$ cat src/rtl/fifo_arb_pkg.sv
// Shared types and helpers for the fifo write-port arbiter.
package fifo_arb_pkg;

  typedef enum logic [0:0] {
    ARB_IDLE  = 1'b0,
    ARB_GRANT = 1'b1
  } arb_state_e;

  // Index width that stays legal when there is only one requester.
  function automatic int idx_width(input int n);
    return (n <= 1) ? 1 : $clog2(n);
  endfunction

endpackage

$ cat src/rtl/rr_priority_pick.sv
// Rotating priority encoder: first set bit of req_i scanning from ptr_i upward, wrapping at N.
module rr_priority_pick
  import fifo_arb_pkg::*;
#(
  parameter int N  = 4,
  parameter int IW = idx_width(N)
) (
  input  logic [N-1:0]  req_i,
  input  logic [IW-1:0] ptr_i,
  output logic          found_o,
  output logic [IW-1:0] idx_o
);

  int pos;

  // Explicit wrap compare so non-power-of-two N never aliases onto a missing requester.
  always_comb begin
    found_o = 1'b0;
    idx_o   = '0;
    pos     = 0;
    for (int k = 0; k < N; k++) begin
      pos = int'(ptr_i) + k;
      if (pos >= N) pos = pos - N;
      if (!found_o && req_i[pos]) begin
        found_o = 1'b1;
        idx_o   = IW'(pos);
      end
    end
  end

endmodule

$ cat src/rtl/fifo_wr_arbiter.sv
// Round-robin arbiter sharing one fifo write port among NUM_REQ valid/ready producers.
// Define FIFO_ARB_PKT_EN for packet mode: grants are held until an accepted beat with req_last set.
module fifo_wr_arbiter
  import fifo_arb_pkg::*;
#(
  parameter int WIDTH     = 32,
  parameter int NUM_REQ   = 4,
  parameter int MAX_BURST = 8,
  localparam int IW       = idx_width(NUM_REQ)
) (
  input  logic                     clk,
  input  logic                     rst_in,
  input  logic [NUM_REQ*WIDTH-1:0] req_data,
  input  logic [NUM_REQ-1:0]       req_valid,
  output logic [NUM_REQ-1:0]       req_ready,
`ifdef FIFO_ARB_PKT_EN
  input  logic [NUM_REQ-1:0]       req_last,
  output logic                     out_last,
`endif
  output logic [WIDTH-1:0]         out_data,
  output logic                     out_valid,
  input  logic                     out_ready,
  output logic [IW-1:0]            grant_idx,
  output logic                     busy
);

  arb_state_e    state_q, state_d;
  logic [IW-1:0] grant_q, grant_d;
  logic [IW-1:0] rr_ptr_q, rr_ptr_d;
  logic [IW-1:0] next_ptr;
  logic          pick_found;
  logic [IW-1:0] pick_idx;
  logic          g_valid, g_accept, release_w;

`ifndef FIFO_ARB_PKT_EN
  localparam int CW = $clog2(MAX_BURST + 1);
  logic [CW-1:0] beat_cnt_q, beat_cnt_d;
`endif

  rr_priority_pick #(.N(NUM_REQ), .IW(IW)) u_pick (
    .req_i   (req_valid),
    .ptr_i   (rr_ptr_q),
    .found_o (pick_found),
    .idx_o   (pick_idx)
  );

  assign busy     = (state_q == ARB_GRANT);
  assign g_valid  = req_valid[grant_q];
  assign g_accept = busy && g_valid && out_ready;
  assign next_ptr = (grant_q == IW'(NUM_REQ - 1)) ? '0 : grant_q + IW'(1);

`ifdef FIFO_ARB_PKT_EN
  // A packet is never interleaved: only its last accepted beat ends the grant.
  assign release_w = g_accept && req_last[grant_q];
  assign out_last  = busy && req_last[grant_q];
`else
  assign release_w = !g_valid || (g_accept && beat_cnt_q == CW'(MAX_BURST - 1));
`endif

  always_comb begin
    state_d  = state_q;
    grant_d  = grant_q;
    rr_ptr_d = rr_ptr_q;
`ifndef FIFO_ARB_PKT_EN
    beat_cnt_d = beat_cnt_q;
`endif
    case (state_q)
      ARB_IDLE: begin
        if (pick_found) begin
          grant_d = pick_idx;
          state_d = ARB_GRANT;
`ifndef FIFO_ARB_PKT_EN
          beat_cnt_d = '0;
`endif
        end
      end
      ARB_GRANT: begin
        if (release_w) begin
          state_d  = ARB_IDLE;
          rr_ptr_d = next_ptr;
`ifndef FIFO_ARB_PKT_EN
          beat_cnt_d = '0;
`endif
        end
`ifndef FIFO_ARB_PKT_EN
        else if (g_accept) begin
          beat_cnt_d = beat_cnt_q + CW'(1);
        end
`endif
      end
      default: state_d = ARB_IDLE;
    endcase
  end

  always_ff @(posedge clk) begin
    if (rst_in) begin
      state_q  <= ARB_IDLE;
      grant_q  <= '0;
      rr_ptr_q <= '0;
`ifndef FIFO_ARB_PKT_EN
      beat_cnt_q <= '0;
`endif
    end else begin
      state_q  <= state_d;
      grant_q  <= grant_d;
      rr_ptr_q <= rr_ptr_d;
`ifndef FIFO_ARB_PKT_EN
      beat_cnt_q <= beat_cnt_d;
`endif
    end
  end

  // Handshake is masked during reset so no beat slips through while the grant is being dropped.
  assign grant_idx = grant_q;
  assign out_data  = req_data[int'(grant_q)*WIDTH +: WIDTH];
  assign out_valid = !rst_in && busy && g_valid;

  always_comb begin
    req_ready = '0;
    if (!rst_in && busy) req_ready[grant_q] = out_ready;
  end

endmodule
$ cat config.mk
export PLATFORM = asap7
export DESIGN_NAME = fifo_wr_arbiter
export DESIGN_NICKNAME = d
export VERILOG_FILES = /design/src/rtl/fifo_arb_pkg.sv /design/src/rtl/rr_priority_pick.sv /design/src/rtl/fifo_wr_arbiter.sv
export SDC_FILE = /design/constraint.sdc
export NUM_CORES = 1
export LEC_CHECK = 0
export BUFFER_PORTS_ARGS = -buffer_cell BUFx2_ASAP7_75t_R
export CAP_MARGIN = 20
export CORE_UTILIZATION = 35
export CORNER = TC
export DETAILED_ROUTE_END_ITERATION = 10
export PLACE_DENSITY = 0.73
export SYNTH_ARGS = -nofsm -noshare
export SYNTH_HDL_FRONTEND = slang
export SYNTH_SLANG_ARGS = --single-unit
$ cat constraint.sdc
# times in ps, capacitances in fF
create_clock -name clk -period 216 [get_ports clk]
set_input_delay 10.8 -clock clk [delete_from_list [all_inputs] [get_ports clk]]
set_output_delay 10.8 -clock clk [all_outputs]
set_load 2 [all_outputs]
# Word level (Yosys, flattened, before mapping)
# Cells that the tools add are included.
# totals
ff_bits	9
latch_bits	0
ramBits	0
romBits	0
out_inout_bits	40
mem_count	0
# classes
addsub	9
n_mul	0
n_div	0
magnitude_cmp	10
eq_ne	4
shift	1
n_mux	37
bitwise	2
n_reduce_logical	18
# op_table
op	n
$lt A32 B4 Y1 const B	4
$mux W32	4
$shiftx A128 B8 Y32	1
$ge A32 B4 Y1 const B	3
$sub A32 B4 Y32 const B	3
$mux W1	16
$mux W4	4
$bmux W1 S2	5
$mux W2	5
$logic_and A1 B1 Y1	9
$pmux W4 S2	1
$add A2 B2 Y3 const B	2
$reduce_and A2 Y1	3
$logic_not A1 Y1	5
$add A4 B1 Y4 const B	1
$and A4 B4 Y4	1
$eq A4 B3 Y1 const B	1
$sub A2 B3 Y4 const B	1
$add A2 B1 Y3 const B	1
$ge A2 B3 Y1 const B	1
$lt A2 B3 Y1 const B	1
$ne A3 B1 Y1 const B	1
$add A2 B1 Y2 const B	1
$demux W1 S2	1
6 further kinds	6

# Longest topological paths before layout
# Gate-level depths: netlist (run 1).
# logic_depth
word_depth	17
ltp_mapped	6

# Modules after synthesis
# From an unflattened synthesis (run 1), not the netlist that was laid out.
# hier_totals
cells_unflattened	302
area_unflattened_um2	28.723
# by_module_without_submodules
mod	n_inst	cells_each	area_each_um2	seq_area_each_um2
fifo_wr_arbiter	1	287	27.338	2.624
rr_priority_pick	1	15	1.385	0.000

# Least setup slack after synthesis (run 1)
# OpenSTA, ideal clock, no wires.
# synth_path
path_kind	register -> register
from	register grant_q[1], in the netlist grant_idx[1]
to	register beat_cnt_q[1]
setup_ps	20.3
arrival_ps	211.9
t_required_ps	195.7
path_slack_ps	-16.2
stages_incl_launch_ff	6
synth_period_minus_slack_ps	232.2
cell_sequence	DFFHQNx1 -> INVx2 -> AO211x2 -> AND4x1 -> OA21x2 -> AO221x2
# synth_between
elab_chain_cells	8
# synth_lines
element	line_no	source
start, declared	fifo_wr_arbiter.sv:28	logic [IW-1:0] grant_q, grant_d;
start signal, assigned	fifo_wr_arbiter.sv:105	grant_q <= grant_d;
$bmux W1 S2 (*)	fifo_wr_arbiter.sv:48	assign g_valid = req_valid[grant_q];
$mux W1 (not written as such) (*)	fifo_wr_arbiter.sv:48	
$logic_and A1 B1 Y1 (2 in a row)	fifo_wr_arbiter.sv:49	assign g_accept = busy && g_valid && out_ready;
$logic_and A1 B1 Y1	fifo_wr_arbiter.sv:57	assign release_w = !g_valid || (g_accept && beat_cnt_q == CW'(MAX_BURST - 1));
$logic_or A1 B1 Y1	fifo_wr_arbiter.sv:57	
$mux W4 or $ne A3 B1 Y1 (tied branches)	-	
$pmux W4 S2 or $reduce_and A2 Y1 (tied branches)	-	
end signal, assigned	fifo_wr_arbiter.sv:108	beat_cnt_q <= beat_cnt_d;
end, declared	fifo_wr_arbiter.sv:37	logic [CW-1:0] beat_cnt_q, beat_cnt_d;
# Every way passes the cells marked *; elsewhere a longest branch is shown, timed or not. The select of a mux whose other input is x is not followed.
# A chain may end at the register's enable or synchronous reset.

# Worst setup path after layout (run 1)
# layout_path
from	register grant_q[1], in the netlist grant_idx[1]
to	output port out_data[1]
# layout_between
elab_chain_cells	1
# layout_lines
element	line_no	source
$shiftx A128 B8 Y32	fifo_wr_arbiter.sv:115	assign out_data = req_data[int'(grant_q)*WIDTH +: WIDTH];
end, declared	fifo_wr_arbiter.sv:20	output logic [WIDTH-1:0] out_data,
# No other way between the ends.

==> metrics.yaml, run 1 <==
synthesis:
  yosysSeqAreaShare_pct: 9.21
  synth.area.top_cells: "AND2x2 (22%), AO21x1 (21%), OA21x2 (13%)"
  async_reset_ff_share_pct: 0
  synth_cell_types: 24
  synth_common_cells: "AND2x2 (71), AO21x1 (69), OA21x2 (36)"
  ys_ff_latch: 9
  syn_nets: 431
  synth-main-ff-cell: "DFFHQNx1"
  synth_top_area_share_pct: 21.8
  synth_top_cell_by_area: "AND2x2"
  syn_avg_cell_area_um2: 0.0963
  synth.most_common_cell: "AND2x2"
  synth_cells: 296
  synth-warning-count: 1
  synth_area_um2: 28.5
clock_tree:
  clk_pin_slew_ps: 20
  clk_latency_ps: 40
  htreeDepth: 1
  cts-buffers-inserted: 3
  clock-root-buffer: "BUFx2"
  clockBufferDepth: 2
  cts_tree: "done"
  cts_sinks: 9
timing:
  finalCriticalPeriod_ps: 283
  fmax_mhz: 3530
  worst_slack_ps: -67.2
  fin_crit_sh_pct: 131
  slew_viol_final: 0
  worst_pin_slew_ps: 54.4
  setup_viol: 44
  hold_ws_ps: 12.8
  final_hold_viol_count: 0
  maxSlewHeadroom_pct: 83.0
  rsz0062_at_grt: "true"
  skew_ps: 3.08
pwr:
  power_w: 0.000453
  p_int_w: 0.000292
  switching_share_pct: 35.4
  p_sw_w: 0.000161
  p_leak_nw: 46.8
  power_frac_clock_pct: 8.2
  powerDensity_nw_per_um2: 9750
  seqPwrFrac_pct: 13.1
  p_comb_share_pct: 78.7
  vdd_ir_drop_max_uv: 2130
grt:
  m3_usage_pct: 19.7
  grtUsagem2_pct: 21.2
  grt_pass1_vias: 3506
  grt_max_degree: 37
  overflow: 0
  grt_util_m4_pct: 3.45
  busiest_layer: "M2"
  grt_util_all_layers_pct: 10.3
  grt_first_pass_wirelength_mm: 1.63
drt:
  drt_iter0_drc: 62
  drtAntennaViolNets: 0
  drc_errors: 0
  vias: 3480
  wirelength_mm: 1.05
  post_drt_wl_per_cell_um: 1.91
  via_per_inst: 6.33
  drtPass1Iterations: 3
job:
  cap_viol_max_count: 0
worst_setup_path:
  reg2reg_from: "grant_idx[1]"
  path_class: "register to output pin"
  r2r-end: "beat_cnt_q[1]"
  setup.worst_path.end_class: "output pin"
  rrSetupSlack_ps: -41
  worstPathMaxFanout: 23
  ff2ff_path_depth: 7
  crit_arrival_ps: 272
  cp-start-kind: "register"
  worstPathRequired_ps: 205
min_path:
  whs_endpoint: "grant_idx[1]"
  hold_start: "rst_in"
  whs_path_depth: 4
  hold_class: "input pin to register"
cells_and_area:
  diodes: 0
  synthToLayoutAreaGrowth_pct: 63.1
  finalNetCount: 620
  drive_gt1_share_pct: 76.2
floorplanning:
  initial_core_util_pct: 35.7
  core_area_um2: 79.9
  pin_count: 175
  rows: 33
  fp.dieH_um: 11.0
  die_area_um2: 122
  die_w_um: 11.0
place:
  dpl.hpwl_um: 795
  place.gp.congestion: 0.538
  io_buffers: 174
  pre_cts_ws_ps: -28.9
run_status:
  status: "finished, violations left"
  violations: "negative setup slack"
==> sequential cells by signal (all words and copies together) (netlist names) <==
name        cells
rr_ptr_q        2
busy            1
beat_cnt_q      4
grant_idx       2
==> critical path, stage by stage, from the launching register on <==
cell      delay [ps]
DFFHQNx2          65
BUFx6f            27
BUFx6f            26
AND2x2            26
AO21x1            21
OR2x2             22
OA21x2            17
BUFx2             21
==> stage by stage <==
| step | cells | utilization [%] | setup TNS (ps) | cell area, um^2 |
|---|---|---|---|---|
| finish | 550 | 58.2 | -2201 | 46.5 |
| global route | 550 | 58.2 | -2522 | 46.5 |
| CTS | 547 | 57.5 | -2118 | 45.9 |
| detailed placement | 532 | 54.1 | -853 | 43.2 |
| global placement | 532 | 54.1 | -716 | 43.2 |
| floorplan | 296 | - | -66.0 | 28.5 |
==> cells in the final DEF (no fill, tap or decap), drive strengths merged, types with 2 or more instances in the layout <==
cell | Yosys | final
BUF | 23 | 211
AND2 | 71 | 71
AO21 | 69 | 69
OA21 | 36 | 36
OR2 | 34 | 34
INV | 14 | 14
DFFHQN | 9 | 9
AND3 | 7 | 7
NOR2 | 6 | 6
NAND2 | 5 | 5
OR3 | 4 | 4
OA211 | 4 | 4
AND4 | 3 | 3
AO211 | 2 | 2
AO221 | 2 | 2
AO32 | 2 | 2
==> cell type report <==
cell class / instances / area, um^2
Timing Repair Buffer: 207 / 17.3
Inverter: 14 / 0.714
Multi-Input combinational cell: 250 / 23.6
Sequential cell: 9 / 2.64
Fill cell: 474 / 33.4
Clock buffer: 4 / 0.292
Tap cell: 66 / 1.92
==> worst max path at each step <==
stage / startpoint / endpoint / slack [ps] / cells after the start
floorplan: grant_idx[1] / beat_cnt_q[1] / -13 / 5
global placement: grant_idx[1] / out_data[28] / -25 / 6
detailed placement: grant_idx[1] / beat_cnt_q[2] / -29 / 5
CTS: grant_idx[1] / out_data[4] / -62 / 7
global route: grant_idx[1] / out_data[30] / -73 / 8
finish: grant_idx[1] / out_data[1] / -67 / 7
==> routing by layer <==
| metal | up-vias | routed length, um |
|---|---|---|
| M1 | 1380 | - |
| M2 | 1722 | 348 |
| M3 | 274 | 455 |
| M4 | 104 | 140 |
| M5 | 0 | 106 |
| M6 | 0 | 0 |
| M7 | - | 0 |
==> power by group through the flow <==
stage,Combinational [W],Clock [W],Sequential (W)
2_1_floorplan,0.000219,0,0.0000605
3_3_place_gp,0.000317,0,0.0000618
3_5_place_dp,0.000320,0,0.0000620
4_1_cts,0.000348,0.0000367,0.0000595
5_1_grt,0.000371,0.0000395,0.0000598
6_report,0.000356,0.0000370,0.0000595
==> what timing repair did <==
item,CTS,global route
setup endpoints to repair,44,44
pin swaps,2,3
gates resized for setup,40,8
setup buffers,5,3
gates cloned,5,1
hold buffers,1,0
endpoints found under the hold margin,1,0
==> kinds of logic after synthesis <==
group                     count (synthesis)  share of synthesized area (%)
and+or+nand+nor                         131                           40.4
AOI/OAI and AO/OA                       117                           40.7
buffers and inverters                    37                           8.54
DFF                                       9                           9.21
xor gates and xnor gates                  2                           1.13
No activity file was read; power rests on OpenSTA's default activity.
==> run 2: changes to the inputs <==
CAP_MARGIN = unset   (was 20)
CORE_ASPECT_RATIO = 0.75   (was unset)
==> run 2 against run 1 <==
Via count is 2.8% lower; die area is 0.31% higher; largest cell class unchanged; critical endpoint is now out_data[13]; the run still ends with negative setup slack unresolved; utilization is 2.0 points higher; critical path depth stayed put; register-to-register slack hardly changed.
==> metrics.yaml, run 2 (synthesized netlist as in run 1, its figures left out) <==
timing:
  worst_pin_slew_ps: 51.0
  final_hold_viol_count: 0
  fmax_mhz: 3690
  setup_viol: 44
  tns_ps: -2023
  maxSlewHeadroom_pct: 84.1
  rsz0062_at_grt: "true"
  finalCriticalPeriod_ps: 271
  slew_viol_final: 0
  skew_ps: 1.98
  worst_slack_ps: -54.9
  fin_crit_sh_pct: 125
clock_tree:
  cts_sinks: 9
  clk_latency_ps: 40
  cts_tree: "done"
  cts-buffers-inserted: 3
  clockBufferDepth: 2
  htreeDepth: 1
  clk_pin_slew_ps: 19
  clock-root-buffer: "BUFx2"
drt:
  via_per_inst: 6.36
  routedLengthm2_um: 317
  vias: 3384
  drtAntennaViolNets: 0
  wirelength_mm: 1.05
  wl_m3_um: 455
  drc_errors: 0
  drtPass1Iterations: 4
  post_drt_wl_per_cell_um: 1.97
  wl_m4_um: 190
  drt_iter0_drc: 61
cells_and_area:
  top_register: "beat_cnt_q"
  final_cell_mix: "BUFx2 (151), AO21x1 (69), AND2x2 (65)"
  finalNetCount: 612
  synthToLayoutAreaGrowth_pct: 65.5
  drive_gt1_share_pct: 75.8
  largest_reg_flops: 4
  diodes: 0
  final_common_cell: "BUFx2"
grt:
  grt_pass1_vias: 3372
  grt_util_all_layers_pct: 9.71
  overflow: 0
  grt_first_pass_wirelength_mm: 1.54
  grt_max_degree: 43
place:
  pre_cts_ws_ps: -18.2
  io_buffers: 174
  dpl.hpwl_um: 769
  place.gp.congestion: 0.573
worst_setup_path:
  crit_arrival_ps: 260
  worstPathMaxFanout: 10
  worstPathRequired_ps: 205
  cp-start-kind: "register"
  setup.worst_path.end_class: "output pin"
  startpoint: "grant_idx[1]"
  path_class: "register to output pin"
  reg2reg_from: "grant_idx[1]"
pwr:
  seqPwrFrac_pct: 12.3
  p_sw_w: 0.000165
  p_comb_share_pct: 80.0
  powerDensity_nw_per_um2: 10200
  p_int_w: 0.000316
  p_leak_nw: 48.8
  switching_share_pct: 34.3
  power_frac_clock_pct: 7.7
  vdd_ir_drop_max_uv: 3270
floorplanning:
  pin_count: 175
  fp.dieH_um: 9.82
  die_area_um2: 122
  core_area_um2: 78.4
  rows: 28
  initial_core_util_pct: 36.4
  die_w_um: 12.4
min_path:
  hold_start: "rst_in"
  hold_class: "input pin to register"
job:
  cap_viol_max_count: 0
run_status:
  status: "finished, violations left"
  violations: "negative setup slack"
run 2: cell type report:
type                    instances  area, um^2
clock buffers                   4       0.292
fillers                       482        31.2
inverters                      14       0.700
multi-input cells             250        23.8
flip-flops and latches          9        2.64
well taps                      56        1.63
repair buffers                199        18.1
run 2: layer usage:
| layer | track usage (%) | part of all wire [%] |
|---|---|---|
| M7 | 0 | 0 |
| M5 | 4.68 | 7.9 |
| M3 | 17.9 | 43 |
| M6 | 0 | 0 |
| M2 | 19.9 | 30 |
| M4 | 5.24 | 18 |
run 2: power groups by stage:
stage / Clock, W / Sequential (W) / Combinational (W)
after floorplan: 0 / 0.0000605 / 0.000219
after global placement: 0 / 0.0000617 / 0.000312
after detailed placement: 0 / 0.0000617 / 0.000314
after CTS: 0.0000369 / 0.0000595 / 0.000357
after global routing: 0.0000381 / 0.0000598 / 0.000400
final: 0.0000371 / 0.0000594 / 0.000385
run 2: final timing paths:
path	end	slack (ps)	cells past startpoint
hold / removal	grant_idx[1]	15	4
setup reg to reg	rr_ptr_q[0]	-42	8
setup / recovery	out_data[13]	-55	7
hold reg to reg	beat_cnt_q[3]	62	2
run 2: repair_timing:
action | 4_1_cts | 5_1_grt
pin swaps | 0 | 1
setup endpoints to repair | 44 | 45
hold buffers | 1 | 0
gates cloned | 2 | 4
resized for setup | 51 | 36
setup buffers | 4 | 1
hold endpoints to repair | 1 | 0
run 2: critical path, cell delays in order, from the launching register on:
cell	delay (ps)
DFFHQNx2	66
BUFx6f	29
BUFx6f	23
AND2x2	21
AO21x1	22
OR2x2	22
OA21x2	18
BUFx6f	18
run 2: per-stage QoR:
step	std cells	instance area (um^2)	power, W	utilization (%)	hold slack, ps
2_1_floorplan	296	28.5	0.000280	-	23.0
3_3_place_gp	516	42.4	0.000374	54.1	41.0
3_5_place_dp	516	42.4	0.000376	54.1	41.6
4_1_cts	527	45.1	0.000454	57.5	15.1
5_1_grt	532	47.2	0.000498	60.2	15.8
6_report	532	47.2	0.000482	60.2	14.7
==> run 3: changes to the inputs <==
CTS_BUF_LIST = BUFx8_ASAP7_75t_R   (was unset)
clock period = 228 ps   (was 216 ps; I/O delays follow)
==> run 3 against run 2 <==
The run still ends with negative setup slack unresolved; count of clock-buffer cells in the layout down 1; global-route usage is 0.22 points lower; sequential share of layout area increased by 0.10 points; clock skew shrank 0.95 ps; final cell count fell by 0.56%; sequential power is 3.7% lower; critical endpoint is now out_data[12].
==> metrics.yaml, run 3 (synthesized netlist as in run 1, its figures left out) <==
floorplanning:
  pin_count: 175
  initial_core_util_pct: 36.4
  die_area_um2: 122
  core_area_um2: 78.4
  die_w_um: 12.4
  rows: 28
  fp.dieH_um: 9.82
grt:
  grt_first_pass_wirelength_mm: 1.52
  grt_pass1_vias: 3365
  grt_max_degree: 37
  overflow: 0
  grt_util_all_layers_pct: 9.49
place:
  place.gp.congestion: 0.553
  io_buffers: 174
  dpl.hpwl_um: 765
drt:
  drtPass1Iterations: 2
  drtAntennaViolNets: 0
  via_per_inst: 6.28
  vias: 3321
  wirelength_um: 988
  drt_iter0_drc: 65
  post_drt_wl_per_cell_um: 1.87
  drc_errors: 0
clock_tree:
  cts_tree: "done"
  htreeDepth: 1
  cts_sinks: 9
  clk_latency_ps: 42
  clk_pin_slew_ps: 11
  clock-root-buffer: "BUFx8"
  clockBufferDepth: 2
  cts_hold_buf: 0
  cts-buffers-inserted: 3
cells_and_area:
  synthToLayoutAreaGrowth_pct: 63.5
  final_cell_mix: "BUFx2 (144), AND2x2 (71), AO21x1 (69)"
  top_register: "beat_cnt_q"
  fin_util_pct: 59.4
  final_common_cell: "BUFx2"
  largest_reg_flops: 4
  drive_gt1_share_pct: 75.7
  finalNetCount: 609
  diodes: 0
run_status:
  status: "finished, violations left"
  violations: "negative setup slack"
worst_setup_path:
  setup.worst_path.end_class: "output pin"
  path_class: "register to output pin"
  cp-start-kind: "register"
  worstPathMaxFanout: 12
  worstPathRequired_ps: 217
  crit_arrival_ps: 261
timing:
  finalCriticalPeriod_ps: 273
  setup_viol: 41
  worst_slack_ps: -44.9
  rsz0062_at_grt: "true"
  fmax_mhz: 3660
  final_hold_viol_count: 0
  maxSlewHeadroom_pct: 81.7
  tns_ps: -1503
  fin_crit_sh_pct: 120
  slew_viol_final: 0
  worst_pin_slew_ps: 58.5
  skew_ps: 1.02
min_path:
  hold_class: "input pin to register"
pwr:
  p_leak_nw: 47.2
  vdd_ir_drop_max_uv: 3630
  powerDensity_nw_per_um2: 10300
job:
  cap_viol_max_count: 0
[run 3: cell count changes in the layout (fill, tap and decap cells not counted)]
cell      before  now
BUFx2        151  144
DFFHQNx2       1    2
BUFx3         19   20
INVx1         11   12
AND2x2        65   71
BUFx8          0    3
BUFx6f        24   25
AND2x4         6    0
DFFHQNx1       8    7
BUFx12f        8    6
[run 3: final cells by class]
type	count	area, um^2
clock inverters	1	0.0437
clock buffers	3	0.525
well taps	56	1.63
multi-input cells	250	23.5
repair buffers	196	17.6
fillers	491	31.8
inverters	14	0.700
flip-flops and latches	9	2.65
[run 3: metal layers]
| layer | track usage [%] | wire, um | vias to the layer above | share of wire [%] |
|---|---|---|---|---|
| M7 | 0 | 0 | - | 0 |
| M2 | 18.9 | 302 | 1600 | 31 |
| M1 | - | - | 1358 | - |
| M6 | 0 | 0 | 0 | 0 |
| M5 | 4.45 | 76 | 0 | 7.7 |
| M4 | 5.14 | 179 | 91 | 18 |
| M3 | 18.0 | 429 | 272 | 43 |
[run 3: through the flow]
| step | hold WS (ps) | setup WS [ps] | total power (W) | instance area (um^2) | instances |
|---|---|---|---|---|---|
| global placement | 42.1 | -5.85 | 0.000354 | 42.3 | 515 |
| CTS | 3.70 | -43.2 | 0.000460 | 45.3 | 525 |
| detailed placement | 42.9 | -8.12 | 0.000358 | 42.3 | 515 |
| finish | 4.16 | -44.9 | 0.000481 | 46.6 | 529 |
| floorplan | 23.6 | -1.47 | 0.000265 | 28.5 | 296 |
| global route | 5.61 | -51.3 | 0.000497 | 46.6 | 529 |
[run 3: timing repair]
action	in CTS	in global routing
setup endpoints to repair	42	44
gates resized for setup	55	24
gates cloned	4	0
setup buffers	2	4
pin swaps	0	1
endpoints found under the hold margin	0	0
[run 3: where the power goes]
group          switching, W  internal [W]
registers        0.00000446     0.0000527
logic              0.000132      0.000227
clock network     0.0000185     0.0000452
total              0.000155      0.000325
[run 3: critical path, cell delays in order (launching register included)]
cell	delay, ps
DFFHQNx2	61
BUFx6f	29
BUFx12f	23
AND2x2	21
AO21x1	21
OR2x2	22
OA21x2	18
BUFx6f	18
[run 3: path summary, 6_finish.rpt]
path | startpoint | end | slack, ps | cells after the start
worst max register to register | grant_idx[1] | rr_ptr_q[1] | -15 | 7
worst min register to register | beat_cnt_q[3] | beat_cnt_q[3] | 62 | 2
worst max-delay path | grant_idx[1] | out_data[12] | -45 | 7
worst min-delay path | rst_in | grant_idx[1] | 4 | 3
